This run uses the IHP SG13G2 PDK with a modified .lib file. The gates' delay, capacitance and power values were changed, so the results differ from those of the original IHP SG13G2. The other PDK files (.lef, .gds, wire RC) are unchanged.

===== config.mk =====
export PLATFORM = ihp-sg13g2
export DESIGN_NAME = seq_divider
export DESIGN_NICKNAME = d
export VERILOG_FILES = /design/src/rtl/div_pkg.sv /design/src/rtl/div_abs_neg.sv /design/src/rtl/seq_divider.sv
export SDC_FILE = /design/constraint.sdc
export NUM_CORES = 1
export LEC_CHECK = 0
export BUFFER_PORTS_ARGS = -buffer_cell sg13g2_buf_2
export CAP_MARGIN = 30
export CORE_UTILIZATION = 51
export CTS_CLUSTER_DIAMETER = 80
export DETAILED_ROUTE_END_ITERATION = 7
export HOLD_SLACK_MARGIN = 0.03
export LIB_FILES = /design/modified/sg13g2_stdcell_typ_1p20V_25C.lib
export PLACE_DENSITY = 0.75
export SYNTH_ARGS = -nofsm -noshare
export SYNTH_HDL_FRONTEND = slang
export SYNTH_HIERARCHICAL = 1
export SYNTH_SLANG_ARGS = --single-unit

===== constraint.sdc =====
create_clock -name clk -period 3.3 [get_ports clk]
set_input_delay 0.165 -clock clk [delete_from_list [all_inputs] [get_ports clk]]
set_output_delay 0.165 -clock clk [all_outputs]
set_load 0.01 [all_outputs]

===== src/rtl/div_pkg.sv =====
// ----------------------------------------------------------------------------
// div_pkg
// Shared definitions for the sequential divider.
//   DIV_STATE_W : width of the divider FSM state encoding
//   div_state_e : divider FSM states (IDLE, CALC, FIX, DONE)
// ----------------------------------------------------------------------------
package div_pkg;

    localparam int DIV_STATE_W = 2;

    typedef enum logic [DIV_STATE_W-1:0] {
        IDLE = 2'd0,  // waiting for start
        CALC = 2'd1,  // one restoring step per clock
        FIX  = 2'd2,  // sign fix-up and result write
        DONE = 2'd3   // one-cycle done pulse
    } div_state_e;

endpackage : div_pkg


===== src/rtl/div_abs_neg.sv =====
// ----------------------------------------------------------------------------
// div_abs_neg
// Combinational conditional two's-complement negation. It is used both to
// take operand magnitudes and to restore result signs.
//   value_i  [WIDTH-1:0] : input value
//   negate_i             : 1 = output -value_i, 0 = output value_i
//   value_o  [WIDTH-1:0] : result
// ----------------------------------------------------------------------------
module div_abs_neg #(
    parameter int WIDTH = 32
) (
    input  logic [WIDTH-1:0] value_i,
    input  logic             negate_i,
    output logic [WIDTH-1:0] value_o
);

    // The most negative value maps to itself. Read as unsigned, that is still
    // the correct magnitude.
    assign value_o = negate_i ? ((~value_i) + WIDTH'(1)) : value_i;

endmodule : div_abs_neg


===== src/rtl/seq_divider.sv =====
// ----------------------------------------------------------------------------
// seq_divider
// Multi-cycle restoring divider (signed or unsigned) with a start/busy/done
// handshake, divide-by-zero detection and defined overflow results.
//
// Optional feature macro: DIV_EARLY_ZERO_EN
//   When defined, a divide with |dividend| < |divisor| completes at the
//   accepting edge with quotient 0 and remainder = dividend.
//
// Ports
//   clk          : clock, rising edge
//   reset        : asynchronous active-high reset
//   start        : request; only sampled in IDLE
//   op_signed    : 1 = two's-complement divide, 0 = unsigned (sampled with start)
//   dividend     : [WIDTH-1:0] sampled with start
//   divisor      : [WIDTH-1:0] sampled with start
//   busy         : high whenever the FSM is not in IDLE
//   done         : one-cycle pulse; results valid from this cycle on
//   quotient     : [WIDTH-1:0] held until the next result write
//   remainder    : [WIDTH-1:0] held until the next result write
//   dataOut      : [2*WIDTH-1:0] {remainder, quotient}
//   div_by_zero  : set with done when the divisor was zero
// ----------------------------------------------------------------------------
module seq_divider
    import div_pkg::*;
#(
    parameter int WIDTH = 32
) (
    input  logic               clk,
    input  logic               reset,
    input  logic               start,
    input  logic               op_signed,
    input  logic [WIDTH-1:0]   dividend,
    input  logic [WIDTH-1:0]   divisor,
    output logic               busy,
    output logic               done,
    output logic [WIDTH-1:0]   quotient,
    output logic [WIDTH-1:0]   remainder,
    output logic [2*WIDTH-1:0] dataOut,
    output logic               div_by_zero
);

    localparam int CNT_W = $clog2(WIDTH + 1);

    div_state_e         state_q, state_d;
    logic [CNT_W-1:0]   cnt_q, cnt_d;
    // The upper half holds the partial remainder and the lower half holds the
    // dividend bits being shifted out. Quotient bits shift into the lower half.
    logic [2*WIDTH-1:0] work_q, work_d;
    logic [WIDTH-1:0]   dvs_q, dvs_d;
    logic               neg_quo_q, neg_quo_d;
    logic               neg_rem_q, neg_rem_d;
    logic [WIDTH-1:0]   quo_q, quo_d;
    logic [WIDTH-1:0]   rem_q, rem_d;
    logic               dbz_q, dbz_d;

    logic [WIDTH-1:0]   abs_dvd, abs_dvs;
    logic [WIDTH-1:0]   fix_quo, fix_rem;
    logic [WIDTH:0]     trial;

    // Operand magnitudes. Negation happens only for signed, negative operands.
    div_abs_neg #(.WIDTH(WIDTH)) u_abs_dvd (
        .value_i  (dividend),
        .negate_i (op_signed & dividend[WIDTH-1]),
        .value_o  (abs_dvd)
    );

    div_abs_neg #(.WIDTH(WIDTH)) u_abs_dvs (
        .value_i  (divisor),
        .negate_i (op_signed & divisor[WIDTH-1]),
        .value_o  (abs_dvs)
    );

    // Result sign fix-up, applied in FIX.
    div_abs_neg #(.WIDTH(WIDTH)) u_fix_quo (
        .value_i  (work_q[WIDTH-1:0]),
        .negate_i (neg_quo_q),
        .value_o  (fix_quo)
    );

    div_abs_neg #(.WIDTH(WIDTH)) u_fix_rem (
        .value_i  (work_q[2*WIDTH-1:WIDTH]),
        .negate_i (neg_rem_q),
        .value_o  (fix_rem)
    );

    // The shifted partial remainder is WIDTH+1 bits wide. The bit shifted out
    // of the upper half is kept, so a divisor near 2^WIDTH-1 cannot overflow.
    assign trial = work_q[2*WIDTH-1:WIDTH-1] - {1'b0, dvs_q};

    // NOTE: every variable gets its hold value before the case statement, so
    // a path that does not assign a variable cannot infer a latch.
    always_comb begin
        state_d   = state_q;
        cnt_d     = cnt_q;
        work_d    = work_q;
        dvs_d     = dvs_q;
        neg_quo_d = neg_quo_q;
        neg_rem_d = neg_rem_q;
        quo_d     = quo_q;
        rem_d     = rem_q;
        dbz_d     = dbz_q;

        unique case (state_q)
            IDLE: begin
                if (start) begin
                    neg_quo_d = op_signed & (dividend[WIDTH-1] ^ divisor[WIDTH-1]);
                    neg_rem_d = op_signed & dividend[WIDTH-1];
                    work_d    = {{WIDTH{1'b0}}, abs_dvd};
                    dvs_d     = abs_dvs;
                    cnt_d     = '0;
                    if (divisor == '0) begin
                        quo_d   = '1;
                        rem_d   = dividend;
                        dbz_d   = 1'b1;
                        state_d = DONE;
                    end
`ifdef DIV_EARLY_ZERO_EN
                    else if (abs_dvd < abs_dvs) begin
                        quo_d   = '0;
                        rem_d   = dividend;
                        dbz_d   = 1'b0;
                        state_d = DONE;
                    end
`endif
                    else begin
                        dbz_d   = 1'b0;
                        state_d = CALC;
                    end
                end
            end

            CALC: begin
                if (!trial[WIDTH]) begin
                    work_d = {trial[WIDTH-1:0], work_q[WIDTH-2:0], 1'b1};
                end else begin
                    work_d = {work_q[2*WIDTH-2:0], 1'b0};
                end
                cnt_d = cnt_q + CNT_W'(1);
                if (cnt_q == CNT_W'(WIDTH - 1)) begin
                    state_d = FIX;
                end
            end

            FIX: begin
                quo_d   = fix_quo;
                rem_d   = fix_rem;
                state_d = DONE;
            end

            DONE: begin
                state_d = IDLE;
            end

            default: begin
                state_d = IDLE;
            end
        endcase
    end

    // NOTE: sequential state uses non-blocking assignments only. Every
    // register in this block reads the values from before the clock edge.
    always_ff @(posedge clk or posedge reset) begin
        if (reset) begin
            state_q   <= IDLE;
            cnt_q     <= '0;
            work_q    <= '0;
            dvs_q     <= '0;
            neg_quo_q <= 1'b0;
            neg_rem_q <= 1'b0;
            quo_q     <= '0;
            rem_q     <= '0;
            dbz_q     <= 1'b0;
        end else begin
            state_q   <= state_d;
            cnt_q     <= cnt_d;
            work_q    <= work_d;
            dvs_q     <= dvs_d;
            neg_quo_q <= neg_quo_d;
            neg_rem_q <= neg_rem_d;
            quo_q     <= quo_d;
            rem_q     <= rem_d;
            dbz_q     <= dbz_d;
        end
    end

    // busy and done are decoded from the state only. Because of this, an
    // asynchronous reset clears both at once.
    assign busy        = (state_q != IDLE);
    assign done        = (state_q == DONE);
    assign quotient    = quo_q;
    assign remainder   = rem_q;
    assign dataOut     = {rem_q, quo_q};
    assign div_by_zero = dbz_q;

endmodule : seq_divider


===== ihp-sg13g2_excerpts/config.mk =====
# From ihp-sg13g2/config.mk (excerpt)
# The design's config.mk overrides what is set with ?=.
export DONT_USE_CELLS += \
sg13g2_lgcp_1 \
sg13g2_sighold \
sg13g2_slgcp_1 \
sg13g2_dfrbp_2
export MIN_ROUTING_LAYER    ?= Metal2
export MAX_ROUTING_LAYER    ?= Metal5

===== ihp-sg13g2_excerpts/tech.lef =====
# From ihp-sg13g2/lef/sg13g2_tech.lef (excerpt)
LAYER Metal1
  TYPE ROUTING ;
  DIRECTION HORIZONTAL ;
  PITCH 0.42 ;
  WIDTH 0.16 ;
END Metal1
LAYER Metal2
  TYPE ROUTING ;
  DIRECTION VERTICAL ;
  PITCH 0.48 ;
  WIDTH 0.20 ;
END Metal2
LAYER Metal3
  TYPE ROUTING ;
  DIRECTION HORIZONTAL ;
  PITCH 0.42 ;
  WIDTH 0.20 ;
END Metal3
LAYER Metal4
  TYPE ROUTING ;
  DIRECTION VERTICAL ;
  PITCH 0.48 ;
  WIDTH 0.20 ;
END Metal4
LAYER Metal5
  TYPE ROUTING ;
  DIRECTION HORIZONTAL ;
  PITCH 0.42 ;
  WIDTH 0.20 ;
END Metal5
# From ihp-sg13g2/lef/sg13g2_stdcell.lef (excerpt)
SITE CoreSite
  CLASS CORE ;
  SIZE 0.48 BY 3.78 ;
END CoreSite

===== ihp-sg13g2_excerpts/setRC.tcl =====
# From ihp-sg13g2/setRC.tcl (excerpt)
# kohm/um and pF/um, for estimates until the routed wires are extracted.
set_layer_rc -layer Metal2 -resistance 2.53519E-03 -capacitance 1.69121E-04
set_layer_rc -layer Metal3 -resistance 1.54329E-03 -capacitance 1.82832E-04
set_layer_rc -layer Metal4 -resistance 6.31424E-04 -capacitance 1.66454E-04
set_layer_rc -layer Metal5 -resistance 6.84051E-04 -capacitance 8.57431E-05
set_wire_rc -signal -resistance 2.07259E-03 -capacitance 1.73072E-04
set_wire_rc -clock -resistance 2.48603E-03 -capacitance 1.44812E-04

===== ihp-sg13g2_excerpts/modified/cells.lib =====
/* modified .lib (not the original values) */
/* An excerpt, not the whole library; the values are the modified ones that the flow read. It holds,
   for a selection of cell families, the type with the most instances after synthesis. It also
   covers part of the worst setup path after synthesis. Some of that path's arcs have their delay
   table, with only the index points near the path's slews and loads. Of an arc's conditions, only
   those that set its delay on the path are kept. Further tables are examples, with their first few
   index points only. Everything else is left out. */
/* /design/modified/sg13g2_stdcell_typ_1p20V_25C.lib (modified) */
library (sg13g2_stdcell_typ_1p20V_25C) {
  delay_model : table_lookup;
  capacitive_load_unit (1,pf);
  leakage_power_unit : "1pW";
  time_unit : "1ns";
  voltage_unit : "1V";
  nom_voltage : 1.2;
  power_lut_template (POWER_7x7ds1) {
    variable_1 : input_transition_time;
    variable_2 : total_output_net_capacitance;
  }
  lu_table_template (TIMING_DELAY_7x7ds1) {
    variable_1 : input_net_transition;
    variable_2 : total_output_net_capacitance;
  }
  power_lut_template (passive_POWER_7x1ds1) {
    variable_1 : input_transition_time;
  }
  cell (sg13g2_a21o_1) {
    area : 12.7008;
    pin (X) {
      direction : "output";
      function : "((A1*A2)+B1)";
      max_capacitance : 0.3;
      timing () {
        related_pin : "B1";
        timing_sense : positive_unate;
        timing_type : combinational;
        when : "(A1 * !A2)";
        cell_rise (TIMING_DELAY_7x7ds1) {
          index_1 ("0.0186, 0.0966");
          index_2 ("0.001, 0.0234");
          values ( \
            "0.0476045, 0.107264", \
            "0.0782537, 0.139317" \
          );
        }
      }
    }
    pin (A1) {
      direction : "input";
      capacitance : 0.00206536;
    }
    pin (A2) {
      direction : "input";
      capacitance : 0.00213358;
    }
    pin (B1) {
      direction : "input";
      capacitance : 0.00200004;
    }
  }
  cell (sg13g2_a21oi_1) {
    area : 9.072;
    cell_leakage_power : 222.085;
    pin (Y) {
      direction : "output";
      function : "!((A1*A2)+B1)";
      max_capacitance : 0.3;
    }
    pin (A1) {
      direction : "input";
      capacitance : 0.00229058;
    }
    pin (A2) {
      direction : "input";
      capacitance : 0.00231761;
    }
    pin (B1) {
      direction : "input";
      capacitance : 0.0021875;
    }
  }
  cell (sg13g2_and2_1) {
    area : 9.072;
    cell_leakage_power : 167.884;
    pin (X) {
      direction : "output";
      function : "(A*B)";
      max_capacitance : 0.3;
      timing () {
        related_pin : "A";
        timing_sense : positive_unate;
        timing_type : combinational;
        cell_rise (TIMING_DELAY_7x7ds1) {
          index_1 ("0.0186, 0.0966, 0.174");
          index_2 ("0.001, 0.0234, 0.039");
          values ( \
            "0.0861867, 0.175607, 0.232421", \
            "0.128033, 0.218719, 0.275434", \
            "0.155494, 0.247254, 0.304262" \
          );
        }
      }
    }
    pin (A) {
      direction : "input";
      capacitance : 0.00193235;
    }
    pin (B) {
      direction : "input";
      capacitance : 0.00192745;
    }
  }
  cell (sg13g2_buf_1) {
    area : 7.2576;
    cell_leakage_power : 233.872;
    pin (X) {
      direction : "output";
      function : "A";
      max_capacitance : 0.3;
      timing () {
        related_pin : "A";
        timing_sense : positive_unate;
        timing_type : combinational;
        cell_rise (TIMING_DELAY_7x7ds1) {
          index_1 ("0.0186, 0.0966");
          index_2 ("0.001, 0.0234, 0.039");
          values ( \
            "0.0700783, 0.162594, 0.224036", \
            "0.116994, 0.210411, 0.271954" \
          );
        }
      }
    }
    pin (A) {
      direction : "input";
      capacitance : 0.00203705;
    }
  }
  cell (sg13g2_dfrbpq_1) {
    area : 48.9888;
    cell_leakage_power : 990.401;
    pin (Q) {
      direction : "output";
      function : "IQ";
      max_capacitance : 0.3;
      timing () {
        related_pin : "CLK";
        timing_sense : non_unate;
        timing_type : rising_edge;
        cell_rise (TIMING_DELAY_7x7ds1) {
          index_1 ("0.0186, 0.0966, 0.174");
          index_2 ("0.001, 0.0234");
          values ( \
            "0.211021, 0.299101", \
            "0.261742, 0.350598", \
            "0.296395, 0.385088" \
          );
        }
      }
    }
    pin (CLK) {
      direction : "input";
      capacitance : 0.00290816;
      internal_power () {
        rise_power (passive_POWER_7x1ds1) {
          index_1 ("0.0186, 0.0966, 0.174");
          values ( \
            "0.00972118, 0.00938124, 0.00940447" \
          );
        }
      }
    }
    pin (D) {
      direction : "input";
      capacitance : 0.0014906;
    }
    pin (RESET_B) {
      direction : "input";
      capacitance : 0.00534099;
    }
    ff (IQ,IQN) {
      clear : "RESET_B'";
      clocked_on : "CLK";
      next_state : "D";
    }
  }
  cell (sg13g2_inv_1) {
    area : 5.4432;
    cell_leakage_power : 79.384;
    pin (Y) {
      direction : "output";
      function : "!(A)";
      max_capacitance : 0.3;
      timing () {
        related_pin : "A";
        timing_sense : negative_unate;
        timing_type : combinational;
        cell_rise (TIMING_DELAY_7x7ds1) {
          index_1 ("0.0186, 0.0966");
          index_2 ("0.001, 0.0234");
          values ( \
            "0.0189195, 0.0781051", \
            "0.0366467, 0.117189" \
          );
        }
      }
    }
    pin (A) {
      direction : "input";
      capacitance : 0.00263805;
    }
  }
  cell (sg13g2_mux2_1) {
    area : 18.144;
    cell_leakage_power : 601.067;
    pin (X) {
      direction : "output";
      function : "(!S*A0)+(S*A1)";
      max_capacitance : 0.3;
      timing () {
        related_pin : "A0";
        timing_sense : positive_unate;
        timing_type : combinational;
        cell_rise (TIMING_DELAY_7x7ds1) {
          index_1 ("0.0186, 0.0966");
          index_2 ("0.001, 0.0234, 0.039");
          values ( \
            "0.0832059, 0.157582, 0.204333", \
            "0.120608, 0.195335, 0.242187" \
          );
        }
      }
    }
    pin (A0) {
      direction : "input";
      capacitance : 0.00230786;
    }
    pin (A1) {
      direction : "input";
      capacitance : 0.00239423;
    }
    pin (S) {
      direction : "input";
      capacitance : 0.00419176;
    }
  }
  cell (sg13g2_nand2_1) {
    area : 7.2576;
    cell_leakage_power : 147.867;
    pin (Y) {
      direction : "output";
      function : "!(A*B)";
      max_capacitance : 0.3;
    }
    pin (A) {
      direction : "input";
      capacitance : 0.00305909;
    }
    pin (B) {
      direction : "input";
      capacitance : 0.00315681;
    }
  }
  cell (sg13g2_nand3_1) {
    area : 9.072;
    pin (Y) {
      direction : "output";
      function : "!(A*B*C)";
      max_capacitance : 0.3;
      timing () {
        related_pin : "B";
        timing_sense : negative_unate;
        timing_type : combinational;
        cell_fall (TIMING_DELAY_7x7ds1) {
          index_1 ("0.0186, 0.0966");
          index_2 ("0.001, 0.0234");
          values ( \
            "0.0485165, 0.171665", \
            "0.0721638, 0.202989" \
          );
        }
      }
    }
    pin (A) {
      direction : "input";
      capacitance : 0.00305256;
    }
    pin (B) {
      direction : "input";
      capacitance : 0.00319006;
    }
    pin (C) {
      direction : "input";
      capacitance : 0.00315792;
    }
  }
  cell (sg13g2_nor2b_1) {
    area : 9.072;
    cell_leakage_power : 177.151;
    pin (Y) {
      direction : "output";
      function : "!(A+!B_N)";
      max_capacitance : 0.3;
    }
    pin (A) {
      direction : "input";
      capacitance : 0.00216338;
    }
    pin (B_N) {
      direction : "input";
      capacitance : 0.00167679;
    }
  }
  cell (sg13g2_nor3_2) {
    area : 16.3296;
    pin (Y) {
      direction : "output";
      function : "!(A+B+C)";
      max_capacitance : 0.6;
      timing () {
        related_pin : "A";
        timing_sense : negative_unate;
        timing_type : combinational;
        cell_rise (TIMING_DELAY_7x7ds1) {
          index_1 ("0.0186, 0.0966");
          index_2 ("0.001, 0.0468, 0.078");
          values ( \
            "0.0600455, 0.236081, 0.354173", \
            "0.0816057, 0.259609, 0.378128" \
          );
        }
      }
    }
    pin (A) {
      direction : "input";
      capacitance : 0.00426217;
    }
    pin (B) {
      direction : "input";
      capacitance : 0.00425633;
    }
    pin (C) {
      direction : "input";
      capacitance : 0.00412317;
    }
  }
  cell (sg13g2_o21ai_1) {
    area : 9.072;
    cell_leakage_power : 302.67;
    pin (Y) {
      direction : "output";
      function : "!((A1+A2)*B1)";
      max_capacitance : 0.3;
      timing () {
        related_pin : "A1";
        timing_sense : negative_unate;
        timing_type : combinational;
        cell_rise (TIMING_DELAY_7x7ds1) {
          index_1 ("0.0186, 0.0966");
          index_2 ("0.001, 0.0234, 0.039");
          values ( \
            "0.0909044, 0.304133, 0.450138", \
            "0.129674, 0.348204, 0.494594" \
          );
        }
      }
      internal_power () {
        related_pin : "B1";
        rise_power (POWER_7x7ds1) {
          index_1 ("0.0186, 0.0966, 0.174");
          index_2 ("0.001, 0.0234");
          values ( \
            "0.00101842, 0.00132726", \
            "0.000926194, 0.00118532", \
            "0.00101536, 0.00109833" \
          );
        }
      }
    }
    pin (A1) {
      direction : "input";
      capacitance : 0.00249495;
    }
    pin (A2) {
      direction : "input";
      capacitance : 0.00247204;
    }
    pin (B1) {
      direction : "input";
      capacitance : 0.00237513;
    }
  }
  cell (sg13g2_or2_1) {
    area : 9.072;
    cell_leakage_power : 156.257;
    pin (X) {
      direction : "output";
      function : "(A+B)";
      max_capacitance : 0.3;
    }
    pin (A) {
      direction : "input";
      capacitance : 0.00241938;
    }
    pin (B) {
      direction : "input";
      capacitance : 0.00225118;
    }
  }
  cell (sg13g2_or3_2) {
    area : 14.5152;
    pin (X) {
      direction : "output";
      function : "(A+B+C)";
      max_capacitance : 0.6;
      timing () {
        related_pin : "A";
        timing_sense : positive_unate;
        timing_type : combinational;
        cell_fall (TIMING_DELAY_7x7ds1) {
          index_1 ("0.0186, 0.0966, 0.174");
          index_2 ("0.001, 0.0468, 0.078");
          values ( \
            "0.17045, 0.262982, 0.304719", \
            "0.198271, 0.291405, 0.333141", \
            "0.219002, 0.312477, 0.354261" \
          );
        }
      }
    }
    pin (A) {
      direction : "input";
      capacitance : 0.00253398;
    }
    pin (B) {
      direction : "input";
      capacitance : 0.00247111;
    }
    pin (C) {
      direction : "input";
      capacitance : 0.00234878;
    }
  }
  cell (sg13g2_xnor2_1) {
    area : 14.5152;
    cell_leakage_power : 241.511;
    pin (Y) {
      direction : "output";
      function : "!(A^B)";
      max_capacitance : 0.3;
      timing () {
        related_pin : "B";
        timing_sense : positive_unate;
        timing_type : combinational;
        when : "A";
        cell_rise (TIMING_DELAY_7x7ds1) {
          index_1 ("0.0186, 0.0966, 0.174");
          index_2 ("0.001, 0.0234");
          values ( \
            "0.0660297, 0.130849", \
            "0.0973211, 0.163602", \
            "0.118029, 0.185177" \
          );
        }
      }
      internal_power () {
        related_pin : "B";
        rise_power (POWER_7x7ds1) {
          index_1 ("0.0186, 0.0966, 0.174");
          index_2 ("0.001, 0.0234");
          values ( \
            "0.00596599, 0.0059412", \
            "0.0057131, 0.00583134", \
            "0.00571729, 0.0058418" \
          );
        }
      }
    }
    pin (A) {
      direction : "input";
      capacitance : 0.00416012;
    }
    pin (B) {
      direction : "input";
      capacitance : 0.00376535;
    }
  }
}

# results with the modified .lib
## Word level (Yosys, flattened, before mapping)

Cells that the tools add are included.

| cells by class | value |
|---|---|
| add/subtract/negate cells | 6 |
| $mul | 0 |
| divide/modulo/power cells | 0 |
| magnitude comparators | 0 |
| equal/unequal tests | 7 |
| shifts and indexed selects | 0 |
| muxes and demuxes | 20 |
| bitwise gates (word level) | 8 |
| reductions and logical operators | 9 |

Operators by type and width:

| kind | count |
|---|---|
| 32-bit 2-to-1 mux | 8 |
| 32-bit by 1-bit adder with 32-bit output, second input constant | 4 |
| 64-bit 2-to-1 mux | 2 |
| 32-bit NOT | 4 |
| 32-bit one-hot mux with 2 select lines | 2 |
| 64-bit one-hot mux with 2 select lines | 1 |
| 33-bit by 32-bit subtractor with 33-bit output | 1 |
| 32-bit zero test | 1 |
| 6-bit one-hot mux with 2 select lines | 1 |
| 2-bit one-hot mux with 4 select lines | 1 |
| 6-bit by 1-bit adder with 6-bit output, second input constant | 1 |
| 6-bit by 5-bit equality test with 1-bit output, second input constant | 1 |
| 2-bit 2-to-1 mux | 3 |
| 6-bit 2-to-1 mux | 1 |
| 2-bit != test, second input constant | 3 |
| 2-bit AND reduction | 3 |
| 2-bit nonzero test | 3 |
| 2-bit equality test, second input constant | 2 |
| 1-bit AND | 3 |
| 3-bit AND reduction | 1 |
| 2-bit by 1-bit equality test with 1-bit output, second input constant | 1 |
| 2-bit zero test | 1 |
| 1-bit 2-to-1 mux | 1 |
| 1-bit XOR | 1 |

| word-level totals | value |
|---|---|
| register bits after elaboration | 171 |
| bits in latches | 0 |
| memory bits (writable) | 0 |
| ROM bits | 0 |
| output and inout port bits | 131 |
| word-level logic and storage cells | 59 |
| memories | 0 |

## Logic depth before layout (Yosys ltp)

| logic depth | value |
|---|---|
| depth in word-level cells | 5 |
| depth in mapped cells | 18 |
| mapped depth without buffers | 14 |

## By module

Netlist, hierarchy kept.

Modules (own cells, without submodules):

| module | instances | cells an instance | area an instance (um^2) |
|---|---|---|---|
| seq_divider | 1 | 1,159 | 17,665.1 |
| div_abs_neg | 4 | 98 | 1,099.5 |

## Worst setup path after synthesis

Ideal clock, no wire load.

| path | value |
|---|---|
| path type | reg-to-reg |
| from | register work_q[49] |
| to | register work_q[43] |
| arrival | 2,246 ps |
| required time | 3,137 ps |
| path slack | 890 ps |
| stages on the path, launching flop included | 18 |
| path buffers | 4 |
| path through | dfrbpq_1 -> buf_1 -> xnor2_1 -> nand4_1 -> or4_1 -> or3_2 -> nand4_1 -> a221oi_1 -> buf_2 -> nor3_2 -> nor4_1 -> nor3_2 -> a21o_1 -> nand3_1 -> buf_4 -> buf_8 -> or4_1 -> nand4_1 |

| on the way | value |
|---|---|
| longest elaborated chain between the ends | 3 |

RTL lines:

| item | RTL line | source |
|---|---|---|
| start: declaration | seq_divider.sv:49 | `logic [2*WIDTH-1:0] work_q, work_d;` |
| start signal: assignment | seq_divider.sv:177 | `work_q <= work_d;` |
| 33-bit by 32-bit subtractor with 33-bit output | seq_divider.sv:89 | `assign trial = work_q[2*WIDTH-1:WIDTH-1] - {1'b0, dvs_q};` |
| 64-bit 2-to-1 mux | seq_divider.sv:134 | `if (!trial[WIDTH]) begin` |
| 64-bit one-hot mux with 2 select lines | seq_divider.sv:104 | `unique case (state_q)` |

Every way passes these cells.
A chain may end at the register's enable or synchronous reset.

## Final worst setup path

| path | value |
|---|---|
| from | register dvs_q[0] |
| to | register work_q[37] |

| on the way | value |
|---|---|
| longest elaborated chain between the ends | 3 |

RTL lines:

| item | RTL line | source |
|---|---|---|
| start: declaration | seq_divider.sv:50 | `logic [WIDTH-1:0] dvs_q, dvs_d;` |
| start signal: assignment | seq_divider.sv:178 | `dvs_q <= dvs_d;` |
| 33-bit by 32-bit subtractor with 33-bit output | seq_divider.sv:89 |  |
| 64-bit 2-to-1 mux | seq_divider.sv:134 |  |
| 64-bit one-hot mux with 2 select lines | seq_divider.sv:104 |  |

Every way passes these cells.

## Use of the excerpt's cells after synthesis

Cells by type:

| library cell | count | area of all instances (um^2) |
|---|---|---|
| o21ai_1 | 207 | 1,877.9 |
| nand2_1 | 184 | 1,335.4 |
| dfrbpq_1 | 171 | 8,377.1 |
| xnor2_1 | 152 | 2,206.3 |
| buf_1 | 146 | 1,059.6 |
| inv_1 | 91 | 495.3 |
| a21oi_1 | 82 | 743.9 |
| nor2b_1 | 53 | 480.8 |
| or2_1 | 43 | 390.1 |
| and2_1 | 42 | 381.0 |
| mux2_1 | 27 | 489.9 |
| nand3_1 | 25 | 226.8 |
| nor3_2 | 6 | 98.0 |
| a21o_1 | 5 | 63.5 |
| or3_2 | 1 | 14.5 |
| other types (21) | 316 | 3,823.0 |
| all cells | 1,551 | 22,063.2 |

## Cell delays on the worst setup path before layout

Ideal clock, no wire load.

| start of the path | value |
|---|---|
| path type | reg-to-reg |
| launch clock arrival | 0.0000 ns |

Arc by arc:

| library cell | timing arc | edge in and out | slew at the input (ns) | fanout | output load (pF) | arc delay (ns) |
|---|---|---|---|---|---|---|
| dfrbpq_1 | CLK -> Q | rise -> rise | 0.0000 | 5 | 0.0136 | 0.2485 |
| buf_1 | A -> X | rise -> rise | 0.0886 | 7 | 0.0214 | 0.1972 |
| xnor2_1 | B -> Y | rise -> rise | 0.1358 | 1 | 0.0033 | 0.1147 |
| nand4_1 | D -> Y | rise -> fall | 0.0745 | 2 | 0.0048 | 0.1201 |
| or4_1 | A -> X | fall -> fall | 0.0862 | 3 | 0.0071 | 0.2375 |
| or3_2 | A -> X | fall -> fall | 0.0564 | 1 | 0.0031 | 0.1882 |
| nand4_1 | B -> Y | fall -> rise | 0.0419 | 4 | 0.0108 | 0.0632 |
| a221oi_1 | C1 -> Y | rise -> fall | 0.0632 | 1 | 0.0023 | 0.0389 |
| buf_2 | A -> X | fall -> fall | 0.0575 | 4 | 0.0112 | 0.1312 |
| nor3_2 | A -> Y | fall -> rise | 0.0448 | 3 | 0.0066 | 0.0888 |
| nor4_1 | A -> Y | rise -> fall | 0.0743 | 1 | 0.0043 | 0.0547 |
| nor3_2 | A -> Y | fall -> rise | 0.0437 | 3 | 0.0084 | 0.0954 |
| a21o_1 | B1 -> X | rise -> rise | 0.0811 | 2 | 0.0111 | 0.0997 |
| nand3_1 | B -> Y | rise -> fall | 0.0538 | 1 | 0.0032 | 0.0716 |
| buf_4 | A -> X | fall -> fall | 0.0734 | 5 | 0.0180 | 0.1419 |
| buf_8 | A -> X | fall -> fall | 0.0430 | 10 | 0.0255 | 0.1175 |
| or4_1 | B -> X | fall -> fall | 0.0365 | 1 | 0.0031 | 0.1994 |
| nand4_1 | B -> Y | fall -> rise | 0.0432 | 1 | 0.0015 | 0.0380 |

| end of the path | value |
|---|---|
| arrival | 2.2463 ns |
| required time | 3.1368 ns |
| path slack | 0.8905 ns |

# results with the modified .lib
==> results.py <==
metrics = {
    "power_and_ir_drop": {
        "leakagePower_nw": 1980,
        "p_sw_mw": 3.40,
        "p_clk_share_pct": 17.4,
        "comb_power_share_pct": 39.7,
        "seqPwrFrac_pct": 43.0,
        "p_int_mw": 5.80,
        "peakVddDrop_v": 0.00851,
        "p_per_area_nw_per_um2": 349,
        "switching_share_pct": 36.9,
    },
    "die": {
        "tapCellCount": 0,
        "io_pins": 199,
        "dieWidth_um": 243,
        "die-height_um": 243,
        "dieArea_sq_um": 59000,
        "start_util_pct": 52.1,
        "core_sq_um": 42300,
        "rows": 54,
    },
    "layout": {
        "fillers": 2199,
        "layout-drive-gt1-share_pct": 15.4,
        "final_cells": 1878,
        "antenna_cells": 0,
        "nNetsFinal": 1937,
        "syn_to_final_growth_pct": 19.5,
    },
    "logic_synthesis": {
        "ys_seq_elements": 171,
        "synth_ff_type": "dfrbpq_1",
        "yosys_warnings": 7,
        "synth.distinct_cells": 36,
        "synth_top_cell_by_area": "dfrbpq_1",
        "yosysSeqAreaShare_pct": 38.0,
        "synthTopCellsByCount": "o21ai_1 (207), nand2_1 (184), dfrbpq_1 (171)",
        "synth_nets": 1619,
        "synthTopCellsByArea": "dfrbpq_1 (38%), xnor2_1 (10%), o21ai_1 (8.5%)",
        "synthesis.area_sq_um": 22100,
        "syn_inst": 1551,
        "yosysMostFrequentCell": "o21ai_1",
        "syn_area_per_cell_sq_um": 14.2,
        "synth_top_area_share_pct": 38.0,
    },
    "detailed_routing": {
        "detail-route-antenna-nets": 0,
        "routed_wl_um": 47600,
        "drcViolationCount": 0,
        "vias": 11400,
        "first_pass_iters": 4,
        "via_per_inst": 6.07,
        "drtIter0Drc": 695,
        "routedWlPerCell_um": 25.3,
    },
    "sta": {
        "maxSlewHeadroom_pct": 72.2,
        "drv_fanout": 1,
        "worst_slack_ns": 0.302,
        "skew_ns": 0.00939,
        "max_clock_freq_mhz": 334,
        "setup_viol_count_final": 0,
        "hold_violations": 0,
        "setup_tns_ns": 0,
        "post-route-min-period_ns": 3.00,
        "finalCritPeriodShare_pct": 90.9,
        "slew_viol_final": 0,
        "worst-slew-pin-transition_ns": 0.698,
        "grt_setup_unrepaired": "false",
    },
    "placement": {
        "post-place-ws_ns": 0.369,
        "place_inst": 1748,
        "gp_congestion": 0.510,
        "dpl.hpwl_um": 37100,
        "port_buffers": 198,
    },
    "grt": {
        "grt_max_degree": 17,
        "antenna_found_initial": 0,
        "grt_pass1_vias": 11100,
        "grt_pass1_wl_um": 73700,
        "grt_overflow_total": 0,
        "grt_usage_pct": 10.5,
    },
    "critical_path": {
        "crit_path_start": "dvs_q[0]",
        "ff2ff_path_depth": 16,
        "criticalPathCategory": "reg2reg",
        "r2r-end": "work_q[37]",
        "critPathLaunchType": "flop",
        "setup.worst_path.end": "work_q[37]",
        "endpoint_kind": "flop",
        "arrival_ns": 3.35,
        "critPathMaxFanout": 8,
        "required_ns": 3.65,
        "worst-r2r-setup-slack_ns": 0.30,
        "rr_startpoint": "dvs_q[0]",
    },
    "flow_run": {
        "maxCapViolCount": 0,
    },
    "cts": {
        "clock_latency_ns": 0.54,
        "cts_made_buffers": 49,
        "cts_tree": "done",
        "clk_path_buf_depth": 3,
        "clock-sinks": 171,
        "root_buffer": "buf_8",
        "htree_levels": 5,
        "clkSlewWorstSetupHoldPaths_ns": 0.04,
    },
    "run_status": {
        "violations": "max-fanout violations",
        "status": "finished with violations",
    },
    "worst_hold_path": {
        "hold_path.class": "reg2reg",
    },
}
## cells in the final DEF (no fill, tap or decap)
cell type / n
a21o_1: 5
a21oi_1: 82
a221oi_1: 10
a22oi_1: 46
and2_1: 42
buf_1: 157
buf_16: 16
buf_2: 205
buf_4: 11
buf_8: 33
dfrbpq_1: 171
dlygate4sd3_1: 70
inv_1: 90
inv_2: 4
mux2_1: 27
mux2_2: 1
nand2_1: 184
nand2b_1: 40
nand3_1: 25
nand3b_1: 4
nand4_1: 34
nor2_1: 33
nor2_2: 1
nor2b_1: 53
nor2b_2: 1
nor3_1: 17
nor3_2: 6
nor4_1: 17
nor4_2: 8
o21ai_1: 207
or2_1: 43
or2_2: 2
or3_1: 24
or3_2: 1
or4_1: 24
xnor2_1: 152
xor2_1: 32
## metal layers
layer	wire, um	track usage, %	vias up
Metal5	0	0	-
Metal4	1660	0.0961	0
Metal3	21400	16.9	292
Metal1	-	-	5956
Metal2	24500	25.9	5160
## power groups by stage
stage / Clock, mW / Combinational (mW) / Sequential (mW)
after floorplan: 0 / 2.85 / 3.79
after detailed placement: 0 / 3.52 / 3.98
after global routing: 1.71 / 4.12 / 4.05
final: 1.60 / 3.65 / 3.95
after global placement: 0 / 3.40 / 3.95
after CTS: 1.60 / 3.60 / 3.96
## critical path, cell delays in order, from the launching register on
cell	delay (ns)
dfrbpq_1	0.27
nor2b_2	0.13
a221oi_1	0.10
o21ai_1	0.18
a221oi_1	0.13
o21ai_1	0.16
nand4_1	0.22
a221oi_1	0.23
nor3_2	0.09
nor4_1	0.15
nor3_2	0.07
o21ai_1	0.09
buf_2	0.25
buf_1	0.28
nand4_1	0.19
xor2_1	0.15
o21ai_1	0.13
## final cells by class
class | count | area, sq um | share of cell area, %
Timing Repair Buffer | 432 | 4140 | 15.7
Inverter | 94 | 519 | 1.97
Multi-Input combinational cell | 1121 | 11700 | 44.3
Clock buffer | 60 | 1660 | 6.31
Sequential cell | 171 | 8380 | 31.8
## metrics by stage
step / area [sq um] / total power, mW / util [%] / hold WS [ns]
final: 26400 / 9.20 / 62.3 / 0.363
after global routing: 26400 / 9.88 / 62.3 / 0.380
after CTS: 26400 / 9.16 / 62.3 / 0.364
after detailed placement: 23600 / 7.51 / 55.7 / 0.349
after global placement: 23600 / 7.35 / 55.7 / 0.347
after floorplan: 22100 / 6.64 / - / 0.279
## logic make-up (layout without fill, tap and decap cells)
| group | count (synthesis) | in the layout | synth area share [%] |
|---|---|---|---|
| compound gates | 350 | 350 | 15.1 |
| xor+xnor | 184 | 184 | 12.1 |
| buf+inv | 259 | 586 | 9.13 |
| flops | 171 | 171 | 38.0 |
| mux | 28 | 28 | 2.31 |
| simple gates | 559 | 559 | 23.4 |
## flip-flops by register name, indices dropped and copies added (netlist names)
| signal | count |
|---|---|
| dvs_q | 32 |
| state_q | 2 |
| div_by_zero | 1 |
| neg_rem_q | 1 |
| cnt_q | 6 |
| neg_quo_q | 1 |
| work_q | 64 |
| quotient | 32 |
| remainder | 32 |
## worst min-delay path by stage
stage                            start            to  slack, ns  cells after the start
after global placement     quotient[6]   quotient[6]       0.35                      2
after global routing      quotient[16]  quotient[16]       0.38                      2
after detailed placement   quotient[8]   quotient[8]       0.35                      2
after CTS                  quotient[5]   quotient[5]       0.36                      2
after floorplan              op_signed     neg_quo_q       0.28                      2
final                      quotient[5]   quotient[5]       0.36                      2
## what timing repair did
action,4_1_cts,5_1_grt
endpoints found under the hold margin,99,0
gates resized for setup,0,1
setup buffers,0,0
endpoints found under the setup margin,0,4
hold buffers,70,0
Note: power is estimated with default switching activity, not from simulation.
